[src/rtl/mips_pkg.sv]
// rtl/mips_pkg.sv - shared constants and helpers for the MIPS front-end pipeline
package mips_pkg;

  localparam int WORD = 32;

  localparam logic [1:0] ST_RUN   = 2'd0;
  localparam logic [1:0] ST_STALL = 2'd1;
  localparam logic [1:0] ST_FLUSH = 2'd2;

  // sll $0,$0,0
  localparam logic [WORD-1:0] NOP_INSTR_DEFAULT = 32'h0000_0000;

  // A redirect squashes whatever is stalled, since that instruction is on the wrong path.
  function automatic logic [1:0] next_state(input logic branch_taken, input logic stall);
    if (branch_taken) return ST_FLUSH;
    if (stall)        return ST_STALL;
    return ST_RUN;
  endfunction

endpackage

[src/rtl/if_id_pipe_ctrl_if.sv]
// rtl/if_id_pipe_ctrl_if.sv - fetch/decode control bundle between hazard/branch logic and the PC + IF/ID stage
interface if_id_pipe_ctrl_if;
  import mips_pkg::*;

  logic            Stall;
  logic            BranchTaken;
  logic [WORD-1:0] BranchTarget;
  logic [WORD-1:0] Instr_IF;
  logic [WORD-1:0] PC_IF;
  logic [WORD-1:0] Instr_ID;
  logic [WORD-1:0] PCPlus4_ID;
  logic            Valid_ID;
  logic            Bubble_EX;
  logic [1:0]      State;
  logic            StallTimeout;

  modport master (
    output Stall, BranchTaken, BranchTarget, Instr_IF,
    input  PC_IF, Instr_ID, PCPlus4_ID, Valid_ID, Bubble_EX, State, StallTimeout
  );

  modport slave (
    input  Stall, BranchTaken, BranchTarget, Instr_IF,
    output PC_IF, Instr_ID, PCPlus4_ID, Valid_ID, Bubble_EX, State, StallTimeout
  );

endinterface

[src/rtl/stall_watchdog.sv]
// rtl/stall_watchdog.sv - saturating consecutive-stall counter with a sticky timeout flag
module stall_watchdog #(
  parameter int MAX_STALL = 16
) (
  input  logic Clk,
  input  logic Reset,
  input  logic stall_state_i,
  output logic timeout_o
);

  localparam logic [7:0] MAX_CNT = 8'(MAX_STALL);

  logic [7:0] cnt_q, cnt_d;
  logic       timeout_q, timeout_d;

  // Counts cycles that end in STALL, so the flag rises on the edge of the MAX_STALL-th stall.
  always_comb begin
    cnt_d = 8'd0;
    if (stall_state_i) begin
      cnt_d = (cnt_q == MAX_CNT) ? cnt_q : cnt_q + 8'd1;
    end
    timeout_d = timeout_q | (cnt_d == MAX_CNT);
  end

  always_ff @(posedge Clk) begin
    if (!Reset) begin
      cnt_q     <= 8'd0;
      timeout_q <= 1'b0;
    end else begin
      cnt_q     <= cnt_d;
      timeout_q <= timeout_d;
    end
  end

  assign timeout_o = timeout_q;

endmodule

[src/rtl/if_id_pipe_ctrl.sv]
// rtl/if_id_pipe_ctrl.sv - PC register and IF/ID pipeline register with stall/flush control
module if_id_pipe_ctrl
  import mips_pkg::*;
#(
  parameter logic [WORD-1:0] RESET_PC  = 32'h0000_0000,
  parameter logic [WORD-1:0] NOP_INSTR = NOP_INSTR_DEFAULT,
  parameter int              MAX_STALL = 16
) (
  input  logic               Clk,
  input  logic               Reset,
  if_id_pipe_ctrl_if.slave   bus
);

  logic [WORD-1:0] pc_q, pc_d;
  logic [WORD-1:0] instr_q, instr_d;
  logic [WORD-1:0] pcplus4_q, pcplus4_d;
  logic            valid_q, valid_d;
  logic [1:0]      state_q, state_d;
  logic [WORD-1:0] pc_plus4;

  assign pc_plus4 = pc_q + 32'd4;

  always_comb begin
    pc_d      = pc_q;
    instr_d   = instr_q;
    pcplus4_d = pcplus4_q;
    valid_d   = valid_q;
    state_d   = next_state(bus.BranchTaken, bus.Stall);
    if (bus.BranchTaken) begin
      pc_d      = bus.BranchTarget & ~32'h3;
      instr_d   = NOP_INSTR;
      pcplus4_d = '0;
      valid_d   = 1'b0;
    end else if (!bus.Stall) begin
      pc_d      = pc_plus4;
      instr_d   = bus.Instr_IF;
      pcplus4_d = pc_plus4;
      valid_d   = 1'b1;
    end
  end

  always_ff @(posedge Clk) begin
    if (!Reset) begin
      pc_q      <= RESET_PC;
      instr_q   <= NOP_INSTR;
      pcplus4_q <= '0;
      valid_q   <= 1'b0;
      state_q   <= ST_RUN;
    end else begin
      pc_q      <= pc_d;
      instr_q   <= instr_d;
      pcplus4_q <= pcplus4_d;
      valid_q   <= valid_d;
      state_q   <= state_d;
    end
  end

  stall_watchdog #(
    .MAX_STALL (MAX_STALL)
  ) u_stall_watchdog (
    .Clk           (Clk),
    .Reset         (Reset),
    .stall_state_i (state_d == ST_STALL),
    .timeout_o     (bus.StallTimeout)
  );

  assign bus.PC_IF      = pc_q;
  assign bus.Instr_ID   = instr_q;
  assign bus.PCPlus4_ID = pcplus4_q;
  assign bus.Valid_ID   = valid_q;
  assign bus.State      = state_q;
  assign bus.Bubble_EX  = Reset & (bus.Stall | bus.BranchTaken | ~valid_q);

endmodule

[src/flat_wrapper.sv]
// flat-port wrapper written by rule: the top's interface ports become plain ports
module if_id_pipe_ctrl_flat import mips_pkg::*;
#(
  parameter logic [WORD-1:0] RESET_PC  = 32'h0000_0000,
  parameter logic [WORD-1:0] NOP_INSTR = NOP_INSTR_DEFAULT,
  parameter int              MAX_STALL = 16
)
  (Clk, Reset, bus_Stall, bus_BranchTaken, bus_BranchTarget, bus_Instr_IF, bus_PC_IF, bus_Instr_ID, bus_PCPlus4_ID, bus_Valid_ID, bus_Bubble_EX, bus_State, bus_StallTimeout);
  if_id_pipe_ctrl_if bus_i ();
  input  logic Clk;
  input  logic Reset;
  input wire logic [$bits(bus_i.Stall)-1:0] bus_Stall;
  input wire logic [$bits(bus_i.BranchTaken)-1:0] bus_BranchTaken;
  input wire logic [$bits(bus_i.BranchTarget)-1:0] bus_BranchTarget;
  input wire logic [$bits(bus_i.Instr_IF)-1:0] bus_Instr_IF;
  output wire logic [$bits(bus_i.PC_IF)-1:0] bus_PC_IF;
  output wire logic [$bits(bus_i.Instr_ID)-1:0] bus_Instr_ID;
  output wire logic [$bits(bus_i.PCPlus4_ID)-1:0] bus_PCPlus4_ID;
  output wire logic [$bits(bus_i.Valid_ID)-1:0] bus_Valid_ID;
  output wire logic [$bits(bus_i.Bubble_EX)-1:0] bus_Bubble_EX;
  output wire logic [$bits(bus_i.State)-1:0] bus_State;
  output wire logic [$bits(bus_i.StallTimeout)-1:0] bus_StallTimeout;
  assign bus_i.Stall = bus_Stall;
  assign bus_i.BranchTaken = bus_BranchTaken;
  assign bus_i.BranchTarget = bus_BranchTarget;
  assign bus_i.Instr_IF = bus_Instr_IF;
  assign bus_PC_IF = bus_i.PC_IF;
  assign bus_Instr_ID = bus_i.Instr_ID;
  assign bus_PCPlus4_ID = bus_i.PCPlus4_ID;
  assign bus_Valid_ID = bus_i.Valid_ID;
  assign bus_Bubble_EX = bus_i.Bubble_EX;
  assign bus_State = bus_i.State;
  assign bus_StallTimeout = bus_i.StallTimeout;
  if_id_pipe_ctrl #(.RESET_PC(RESET_PC), .NOP_INSTR(NOP_INSTR), .MAX_STALL(MAX_STALL)) u_core (.Clk(Clk), .Reset(Reset), .bus(bus_i));
endmodule
[config.mk]
export PLATFORM = ihp-sg13g2
export DESIGN_NAME = if_id_pipe_ctrl_flat
export DESIGN_NICKNAME = d
export VERILOG_FILES = /design/src/rtl/mips_pkg.sv /design/src/rtl/if_id_pipe_ctrl_if.sv /design/src/rtl/stall_watchdog.sv /design/src/rtl/if_id_pipe_ctrl.sv /design/src/flat_wrapper.sv
export SDC_FILE = /design/constraint.sdc
export NUM_CORES = 1
export LEC_CHECK = 0
export BUFFER_PORTS_ARGS = -buffer_cell sg13g2_buf_4
export CAP_MARGIN = 20
export CELL_PAD_IN_SITES_DETAIL_PLACEMENT = 0
export CELL_PAD_IN_SITES_GLOBAL_PLACEMENT = 1
export CORE_ASPECT_RATIO = 0.6
export CORE_UTILIZATION = 42
export CTS_CLUSTER_DIAMETER = 40
export DETAILED_ROUTE_END_ITERATION = 10
export PLACE_DENSITY_LB_ADDON = 0.1
export SYNTH_ARGS = -nofsm -noshare
export SYNTH_HDL_FRONTEND = slang
export SYNTH_SLANG_ARGS = --single-unit
[constraint.sdc]
create_clock -name Clk -period 1.7 [get_ports Clk]
set_input_delay 0.085 -clock Clk [delete_from_list [all_inputs] [get_ports Clk]]
set_output_delay 0.085 -clock Clk [all_outputs]
set_load 0.03 [all_outputs]
==> results of run 1 <==
## power by group through the flow
| stage | clock network [mW] | logic, mW | registers [mW] |
|---|---|---|---|
| after floorplan | 0 | 0.218 | 3.58 |
| after global placement | 0 | 0.537 | 3.52 |
| after detailed placement | 0 | 0.543 | 3.52 |
| after CTS | 2.22 | 0.630 | 3.49 |
| after global routing | 2.29 | 0.688 | 3.50 |
| final | 2.17 | 0.630 | 3.49 |
## worst min-delay path: cells and delay by family
family,cells,cell delay (ps)
and+or+nand+nor,2,100
buffers and inverters,1,60
AOI/OAI and AO/OA,1,40
## routing by layer
metal	part of all wire, %	up-vias	global-route usage (%)
Metal4	1.0	2	0.0123
Metal3	44	60	14.1
Metal1	-	2667	-
Metal2	55	2214	22.2
Metal5	0.013	-	0
## state kept, by name, indices dropped and copies added, names as in the netlist
name and cells:
u_core.u_stall_watchdog.timeout_o 1, u_core.bus.PC_IF 30, u_core.bus.State 2, u_core.u_stall_watchdog.cnt_q 8, u_core.bus.Valid_ID 1, u_core.bus.PCPlus4_ID 30
u_core.bus.Instr_ID 32
## Yosys cell counts
library cell / number / area [um^2]
buf_1: 43 / 312
buf_16: 1 / 45.4
buf_8: 5 / 118
o21ai_1: 47 / 426
nor2b_1: 4 / 36.3
nand2b_1: 4 / 36.3
nor2_1: 37 / 269
nor4_1: 1 / 10.9
and4_1: 8 / 116
nor3_1: 19 / 172
inv_1: 12 / 65.3
nand3_1: 16 / 145
and3_1: 3 / 38.1
xnor2_1: 34 / 494
or2_1: 4 / 36.3
nand4_1: 14 / 152
nor4_2: 8 / 174
xor2_1: 25 / 363
a21oi_1: 94 / 853
buf_2: 8 / 72.6
and2_1: 12 / 109
nand2_1: 91 / 660
tiehi: 1 / 7.26
tielo: 1 / 7.26
dfrbpq_1: 104 / 5090
buf_4: 5 / 72.6
## path summary, 6_finish.rpt
path | start | end | slack [ps] | cells after the start
max | u_core.bus.PC_IF[11]$_SDFFE_PN0P_ | u_core.bus.PCPlus4_ID[28]$_SDFFE_PP0N_ | 210 | 6
min | bus_BranchTarget[6] | u_core.bus.PC_IF[6]$_SDFFE_PN0P_ | 20 | 4
max reg2reg | u_core.bus.PC_IF[11]$_SDFFE_PN0P_ | u_core.bus.PCPlus4_ID[28]$_SDFFE_PP0N_ | 210 | 6
min reg2reg | u_core.bus.Instr_ID[27]$_SDFFE_PP0N_ | u_core.bus.Instr_ID[27]$_SDFFE_PP0N_ | 300 | 2
## through the flow
stage	power, mW	setup slack (ps)	cells
detailed placement	4.06	226	865
global route	6.48	72.9	949
finish	6.29	210	949
floorplan	3.80	301	707
global placement	4.05	253	865
CTS	6.34	216	948
## layout make-up
class	count	area [um^2]	share of cell area, %
Sequential cell	104	5090	34.9
Multi-Input combinational cell	421	4090	28.0
Timing Repair Buffer	279	3760	25.8
Tie cell	108	784	5.37
Clock buffer	17	749	5.14
Inverter	12	65.3	0.448
Clock inverter	8	43.5	0.299
## logic make-up after synthesis
group	count (synthesis)
buf+inv	74
flops	104
xor+xnor	59
compound gates	141
simple gates	221
other cells	2
## repair_timing
item                      4_1_cts  5_1_grt
hold buffers                   58        1
setup buffers                   0        0
hold endpoints to repair       56        1
## cell usage in the layout, fill, tap and decap left out, types with 12 or more instances in the layout
| cell | count |
|---|---|
| a21oi_1 | 94 |
| and2_1 | 12 |
| buf_1 | 54 |
| buf_16 | 16 |
| buf_4 | 165 |
| dfrbpq_1 | 104 |
| dlygate4sd3_1 | 59 |
| inv_1 | 20 |
| nand2_1 | 91 |
| nand3_1 | 16 |
| nand4_1 | 14 |
| nor2_1 | 37 |
| nor3_1 | 19 |
| o21ai_1 | 47 |
| tiehi | 104 |
| xnor2_1 | 34 |
| xor2_1 | 25 |
==> results.json, run 1 <==
{
  "cp_num_buf_inv": 1,
  "synth_comb_area_leader": "simple AND/OR/NAND/NOR gates",
  "final.min_clock_period_ps": 1490,
  "cts.sinks": 104,
  "clockBufferDepth": 2,
  "combPwrFrac_pct": 10.0,
  "path_max_fanout": 8,
  "ys_seq_area_share_pct": 51.5,
  "grt_first_pass_wirelength_um": 37100,
  "worstSkewPairLatency_ps": 300,
  "hpwl_um": 18400,
  "muxShareOfSynthArea_pct": 0,
  "cts_resized": 0,
  "slew_headroom_pct": 82.7,
  "antenna_found_initial": 0,
  "crit_chain": "and4_1 > and4_1 > buf_1 > nand4_1 > xor2_1 > a21oi_1",
  "critPathKind": "reg2reg",
  "setup_tns_ps": 0,
  "maxCapViolCount": 0,
  "finalCritPeriodShare_pct": 87.7,
  "core_area_mm2": 0.0232,
  "p_leak_nw": 652,
  "finalHoldViolations": 0,
  "syn_area_per_cell_um2": 16.5,
  "syn2layout_area_growth_pct": 47.6,
  "fillCellCount": 1164,
  "holdWs_ps": 22.0,
  "grt_usage_pct": 8.87,
  "worst_setup_path_end_kind": "register",
  "switchingPower_mw": 1.14,
  "final_cell_area_mm2": 0.0146,
  "worst-slew-pin-transition_ps": 433,
  "drc": 0,
  "clkTransAtPathRegs_ps": 30,
  "synth_cell_types": 26,
  "synth-simple-area-share_pct": 19.8,
  "violations": "fanout limit",
  "cp_data_required_time_ps": 1870,
  "gp_congestion": 0.506,
  "drt_iter0_drc": 256,
  "root_buffer": "buf_8",
  "dr.pass1.iters": 4,
  "dieArea_mm2": 0.0359,
  "rsz0062_at_grt": "false",
  "cp_slowest_stage_delay_ps": 280,
  "wl_metal2_um": 12900,
  "die_h_um": 154,
  "layout.nets": 1011,
  "yosys_warnings": 1,
  "overflow": 0,
  "initial_utilization_pct": 42.7,
  "routedWlPerCell_um": 24.6,
  "ir_drop_mv": 5.88,
  "p_clk_share_pct": 34.5,
  "p_per_area_mw_per_mm2": 431,
  "taps": 0,
  "grt_max_degree": 17,
  "p_int_mw": 5.15,
  "wl_um": 23400,
  "synth_cells": 601,
  "portBuffers": 162,
  "worstSetupStartpointType": "register",
  "grt_pass1_vias": 5298,
  "worst_path_most_repeated_cell": "and4_1",
  "ios": 169,
  "cts-buffers-inserted": 17,
  "cp.arrival_ps": 1660,
  "final_antenna_net_count": 0,
  "cp_slowest_cell": "and4_1",
  "fin_util_pct": 63.0,
  "num_vias": 4943,
  "cts_tree": "done",
  "crit_family": "simple AND/OR/NAND/NOR gates",
  "place_area_mm2": 0.0128,
  "status": "finished with violations",
  "ys_ff_latch": 104,
  "slew_violations": 0,
  "drive_gt1_share_pct": 20.1,
  "syn-cell-area_mm2": 0.00989,
  "max_freq_mhz": 671,
  "htreeDepth": 4,
  "die_w_um": 233,
  "synth_xor_area_share_pct": 8.66,
  "antenna_cells": 0,
  "netSwitchingFraction_pct": 18.0,
  "synth-compound-area-share_pct": 12.9,
  "drv_fanout": 1,
  "min_path_type": "in2reg",
  "viasPerCell": 5.21,
  "pwr-share-seq_pct": 55.4,
  "routed-wl-metal3_um": 10300,
  "wl_metal4_um": 240,
  "rows": 31,
  "fin_worst_skew_ps": 4.24,
  "setup_viol": 0
}
Power figures use the tool's default switching activity.
==> run 2: changes to the inputs <==
CORE_UTILIZATION = 38   (was 42)
clock period = 1.3 ns   (was 1.7 ns; I/O delays follow)
==> results.json, run 2 (synthesis results as in run 1) <==
{
  "dr.pass1.iters": 4,
  "root_buffer": "buf_8",
  "routed-wl-metal3_um": 10900,
  "fin_util_pct": 60.3,
  "finalCritPeriodShare_pct": 95.5,
  "worst-slew-pin-transition_ps": 218,
  "finalHoldViolations": 0,
  "clkTransAtPathRegs_ps": 30,
  "dieArea_mm2": 0.0389,
  "switchingPower_mw": 1.53,
  "maxCapViolCount": 0,
  "worst_setup_path_end_kind": "register",
  "path_max_fanout": 7,
  "grt_max_degree": 17,
  "die_h_um": 160,
  "layout_common_cells": "buf_4, tiehi, dfrbpq_1",
  "final_cell_area_mm2": 0.0152,
  "portBuffers": 162,
  "final.min_clock_period_ps": 1240,
  "syn2layout_area_growth_pct": 53.4,
  "die_w_um": 243,
  "clockBufferDepth": 2,
  "initial_utilization_pct": 39.3,
  "core_area_mm2": 0.0251,
  "critPathKind": "reg2reg",
  "slew_violations": 0,
  "drc": 0,
  "largest_reg_flops": 32,
  "combPwrFrac_pct": 10.7,
  "layout.nets": 1062,
  "ir_drop_mv": 7.95,
  "setup_viol": 0,
  "min_from": "bus_BranchTarget[6]",
  "cts.sinks": 104,
  "wl_metal2_um": 13300,
  "rows": 32,
  "gp_congestion": 0.486,
  "r2r-start": "u_core.bus.PC_IF[12]$_SDFFE_PN0P_",
  "taps": 0,
  "drive_gt1_share_pct": 21.6,
  "place_area_mm2": 0.0131,
  "netSwitchingFraction_pct": 18.2,
  "pwr-share-seq_pct": 54.2,
  "violations": "fanout limit",
  "worstSetupStartpointType": "register",
  "htreeDepth": 4,
  "max_freq_mhz": 806,
  "grt_first_pass_wirelength_um": 37900,
  "slew_headroom_pct": 91.3,
  "status": "finished with violations",
  "rsz0062_at_grt": "true",
  "grt_usage_pct": 8.45,
  "p_int_mw": 6.83,
  "routedWlPerCell_um": 24.3,
  "cp.arrival_ps": 1420,
  "wl_metal4_um": 375,
  "p_leak_nw": 736,
  "cp_data_required_time_ps": 1480,
  "ios": 169,
  "worstSkewPairLatency_ps": 300,
  "grt_pass1_vias": 5489,
  "p_clk_share_pct": 35.1,
  "hpwl_um": 19100,
  "overflow": 0,
  "antenna_found_initial": 0,
  "cts_tree": "done",
  "fin_worst_skew_ps": 5.26,
  "fillCellCount": 1341,
  "drt_iter0_drc": 229,
  "wl_um": 24500,
  "cts-buffers-inserted": 17,
  "viasPerCell": 5.10,
  "drv_fanout": 1,
  "antenna_cells": 0,
  "p_per_area_mw_per_mm2": 551,
  "final_common_cell": "buf_4",
  "cp-startpoint": "u_core.bus.PC_IF[12]$_SDFFE_PN0P_",
  "num_vias": 5139,
  "final_antenna_net_count": 0,
  "min_path_type": "in2reg"
}
[run 2: changes by cell type in the layout (fill, tap and decap cells not counted), sizes merged]
cell         delta
buf            +51
dlygate4sd3     +7
[run 2: worst paths after layout]
| check | slack, ps | end | cells past startpoint |
|---|---|---|---|
| worst min-delay path | 20 | u_core.bus.PC_IF[6]$_SDFFE_PN0P_ | 4 |
| worst max-delay path | 60 | u_core.bus.PC_IF[23]$_SDFFE_PN0P_ | 6 |
| worst max register to register | 60 | u_core.bus.PC_IF[23]$_SDFFE_PN0P_ | 6 |
| worst min register to register | 300 | u_core.u_stall_watchdog.timeout_o$_SDFF_PN0_ | 2 |
[run 2: metrics by stage]
step	power, mW	setup TNS, ps	hold WS (ps)	worst slack, ps	cells
3_3_place_gp	5.33	0	233	27.8	901
2_1_floorplan	4.97	0	161	3.28	707
6_report	8.36	0	19.1	58.8	1007
4_1_cts	8.43	0	7.16	4.03	998
5_1_grt	8.64	-16.8	17.8	-11.0	1007
3_5_place_dp	5.34	-18.4	234	-16.1	901
[run 2: critical path: stages (launching register included)]
cell	delay [ps]
dfrbpq_2	180
and4_1	190
and4_2	290
buf_1	110
nand4_1	130
xor2_1	130
a21oi_1	80
[run 2: per-layer routing]
metal	GRT usage, %	part of all wire [%]	up-vias
Metal1	-	-	2779
Metal2	20.8	54	2292
Metal3	13.6	44	68
Metal4	0.0445	1.5	0
Metal5	0	0	-
[run 2: timing repair]
item                       in CTS  in global routing
setup buffers                   0                  8
pin swaps                       0                  9
gates cloned                    0                  0
hold endpoints to repair       61                  1
gates resized for setup         1                 10
hold buffers                   65                  1
setup endpoints to repair       2                 26
[run 2: cell type report]
type	count	area (um^2)	area share, %
clock buffer	24	800	5.28
clock inverter	8	43.5	0.287
inverter	12	65.3	0.431
multi-input combinational	421	4120	27.1
sequential	104	5110	33.7
tie	108	784	5.17
timing repair buffer	330	4250	28.0
[run 2: power by group through the flow]
stage               Sequential [mW]  Combinational [mW]  Clock (mW)
floorplan                      4.68               0.285           0
global placement               4.57               0.766           0
detailed placement             4.57               0.772           0
CTS                            4.53               0.897        3.00
global route                   4.54               0.979        3.12
finish                         4.53               0.897        2.93
==> run 3: changes to the inputs <==
CORE_ASPECT_RATIO = not set   (was 0.6)
CORE_UTILIZATION = 46   (was 38)
CTS_BUF_LIST = sg13g2_buf_8   (was not set)
clock period = 1.6 ns   (was 1.3 ns; I/O delays follow)
==> results.json, run 3 (synthesis results as in run 1) <==
{
  "die_w_um": 182,
  "wl_metal2_um": 12700,
  "ios": 169,
  "status": "finished with violations",
  "layout.nets": 962,
  "p_clk_share_pct": 25.3,
  "antenna_found_initial": 0,
  "rows": 38,
  "combPwrFrac_pct": 10.2,
  "root_buffer": "buf_8",
  "rsz0062_at_grt": "false",
  "drv_fanout": 1,
  "final_common_cell": "buf_4",
  "fin_worst_skew_ps": 4.77,
  "taps": 0,
  "dr.pass1.iters": 4,
  "core_area_mm2": 0.0210,
  "drc": 0,
  "maxCapViolCount": 0,
  "postLayoutSetupSlackWorst_ps": 135,
  "die_h_um": 182,
  "final.min_clock_period_ps": 1470,
  "grt_first_pass_wirelength_um": 34400,
  "syn2layout_area_growth_pct": 35.1,
  "netSwitchingFraction_pct": 18.3,
  "antenna_cells": 0,
  "place_ws_ps": 148,
  "switchingPower_mw": 1.05,
  "routed-wl-metal3_um": 9160,
  "fin_util_pct": 63.7,
  "violations": "fanout limit",
  "critPathKind": "reg2reg",
  "grt_pass1_vias": 5004,
  "cp_data_required_time_ps": 1720,
  "metal3_usage_pct": 13.7,
  "num_vias": 4676,
  "finalHoldViolations": 0,
  "drt_iter0_drc": 257,
  "largest_reg_flops": 32,
  "overflow": 0,
  "fillCellCount": 1115,
  "hpwl_um": 18100,
  "portBuffers": 162,
  "setup_tns_ps": 0,
  "gp_congestion": 0.542,
  "cts.sinks": 104,
  "drive_gt1_share_pct": 21.2,
  "grt_usage_pct": 9.14,
  "cts_tree": "done",
  "slew_violations": 0,
  "layout_common_cells": "buf_4, dfrbpq_1, tiehi",
  "slew_headroom_pct": 85.8,
  "dieArea_mm2": 0.0330,
  "clkTransAtPathRegs_ps": 40,
  "htreeDepth": 4,
  "grt.busiest_layer": "Metal2",
  "cp.arrival_ps": 1590,
  "pwr-share-seq_pct": 64.5,
  "p_per_area_mw_per_mm2": 429,
  "ir_drop_mv": 7.63,
  "routedWlPerCell_um": 24.5,
  "p_leak_nw": 551,
  "wl_metal4_um": 160,
  "setup_viol": 0,
  "max_freq_mhz": 682,
  "worstSetupStartpointType": "register",
  "grt_max_degree": 17,
  "p_int_mw": 4.68,
  "grt_use_metal4_pct": 0,
  "viasPerCell": 5.20,
  "worst-slew-pin-transition_ps": 357,
  "worstSkewPairLatency_ps": 230,
  "use_metal2_pct": 24.1,
  "finalCritPeriodShare_pct": 91.6,
  "min_path_type": "in2reg",
  "cts_resized": 0,
  "wl_um": 22000,
  "worst_setup_path_end_kind": "register",
  "cts-buffers-inserted": 17,
  "initial_utilization_pct": 47.2,
  "clockBufferDepth": 2,
  "path_max_fanout": 8,
  "final_antenna_net_count": 0
}
run 3: changes by cell type in the layout (fill, tap and decap cells not counted), sizes merged:
| cell | delta |
|---|---|
| dlygate4sd3 | -64 |
| buf | -43 |
run 3: power by group through the flow:
stage,combinational (mW),sequential [mW],clock (mW)
global placement,0.579,3.73,0
finish,0.585,3.70,1.45
CTS,0.588,3.69,1.49
global route,0.642,3.70,1.59
floorplan,0.232,3.80,0
detailed placement,0.584,3.73,0
run 3: path summary, 6_finish.rpt:
path	from	end	slack [ps]	cells past startpoint
worst max register to register	u_core.bus.PC_IF[4]$_SDFFE_PN0P_	u_core.bus.PC_IF[31]$_SDFFE_PN0P_	130	7
worst min-delay path	bus_BranchTarget[30]	u_core.bus.PC_IF[30]$_SDFFE_PN0P_	20	3
worst min register to register	u_core.bus.Instr_ID[16]$_SDFFE_PP0N_	u_core.bus.Instr_ID[16]$_SDFFE_PP0N_	300	2
worst max-delay path	u_core.bus.PC_IF[4]$_SDFFE_PN0P_	u_core.bus.PC_IF[31]$_SDFFE_PN0P_	130	7
run 3: worst max-delay path: stages, from the launching register on:
cell and delay (ps):
dfrbpq_1 240, and4_1 270, nand4_1 140, buf_2 150, buf_2 140, nor4_2 200
nand3_1 120, and4_1 100
run 3: through the flow:
stage	power (mW)	instance area (um^2)	instances	hold slack (ps)
floorplan	4.03	10700	707	176
global placement	4.31	12900	873	245
detailed placement	4.31	12900	873	246
CTS	5.78	13300	899	7.89
global route	5.93	13400	900	1.62
finish	5.73	13400	900	15.8
run 3: final cells by class:
cell class / count / area [um^2] / area share [%]
multi-input combinational: 421 / 4090 / 30.6
timing repair buffer: 230 / 2880 / 21.5
tie: 108 / 784 / 5.87
clock buffer: 17 / 401 / 3.00
clock inverter: 8 / 43.5 / 0.326
inverter: 12 / 65.3 / 0.489
sequential: 104 / 5090 / 38.1
run 3: routing by layer:
layer	up-vias	part of all wire (%)
Metal3	40	42
Metal5	-	0
Metal1	2580	-
Metal2	2056	58
Metal4	0	0.73
run 3: repair_timing:
action	4_1_cts	5_1_grt
hold buffers	1	1
setup endpoints to repair	0	0
setup buffers	0	0
endpoints found under the hold margin	1	1
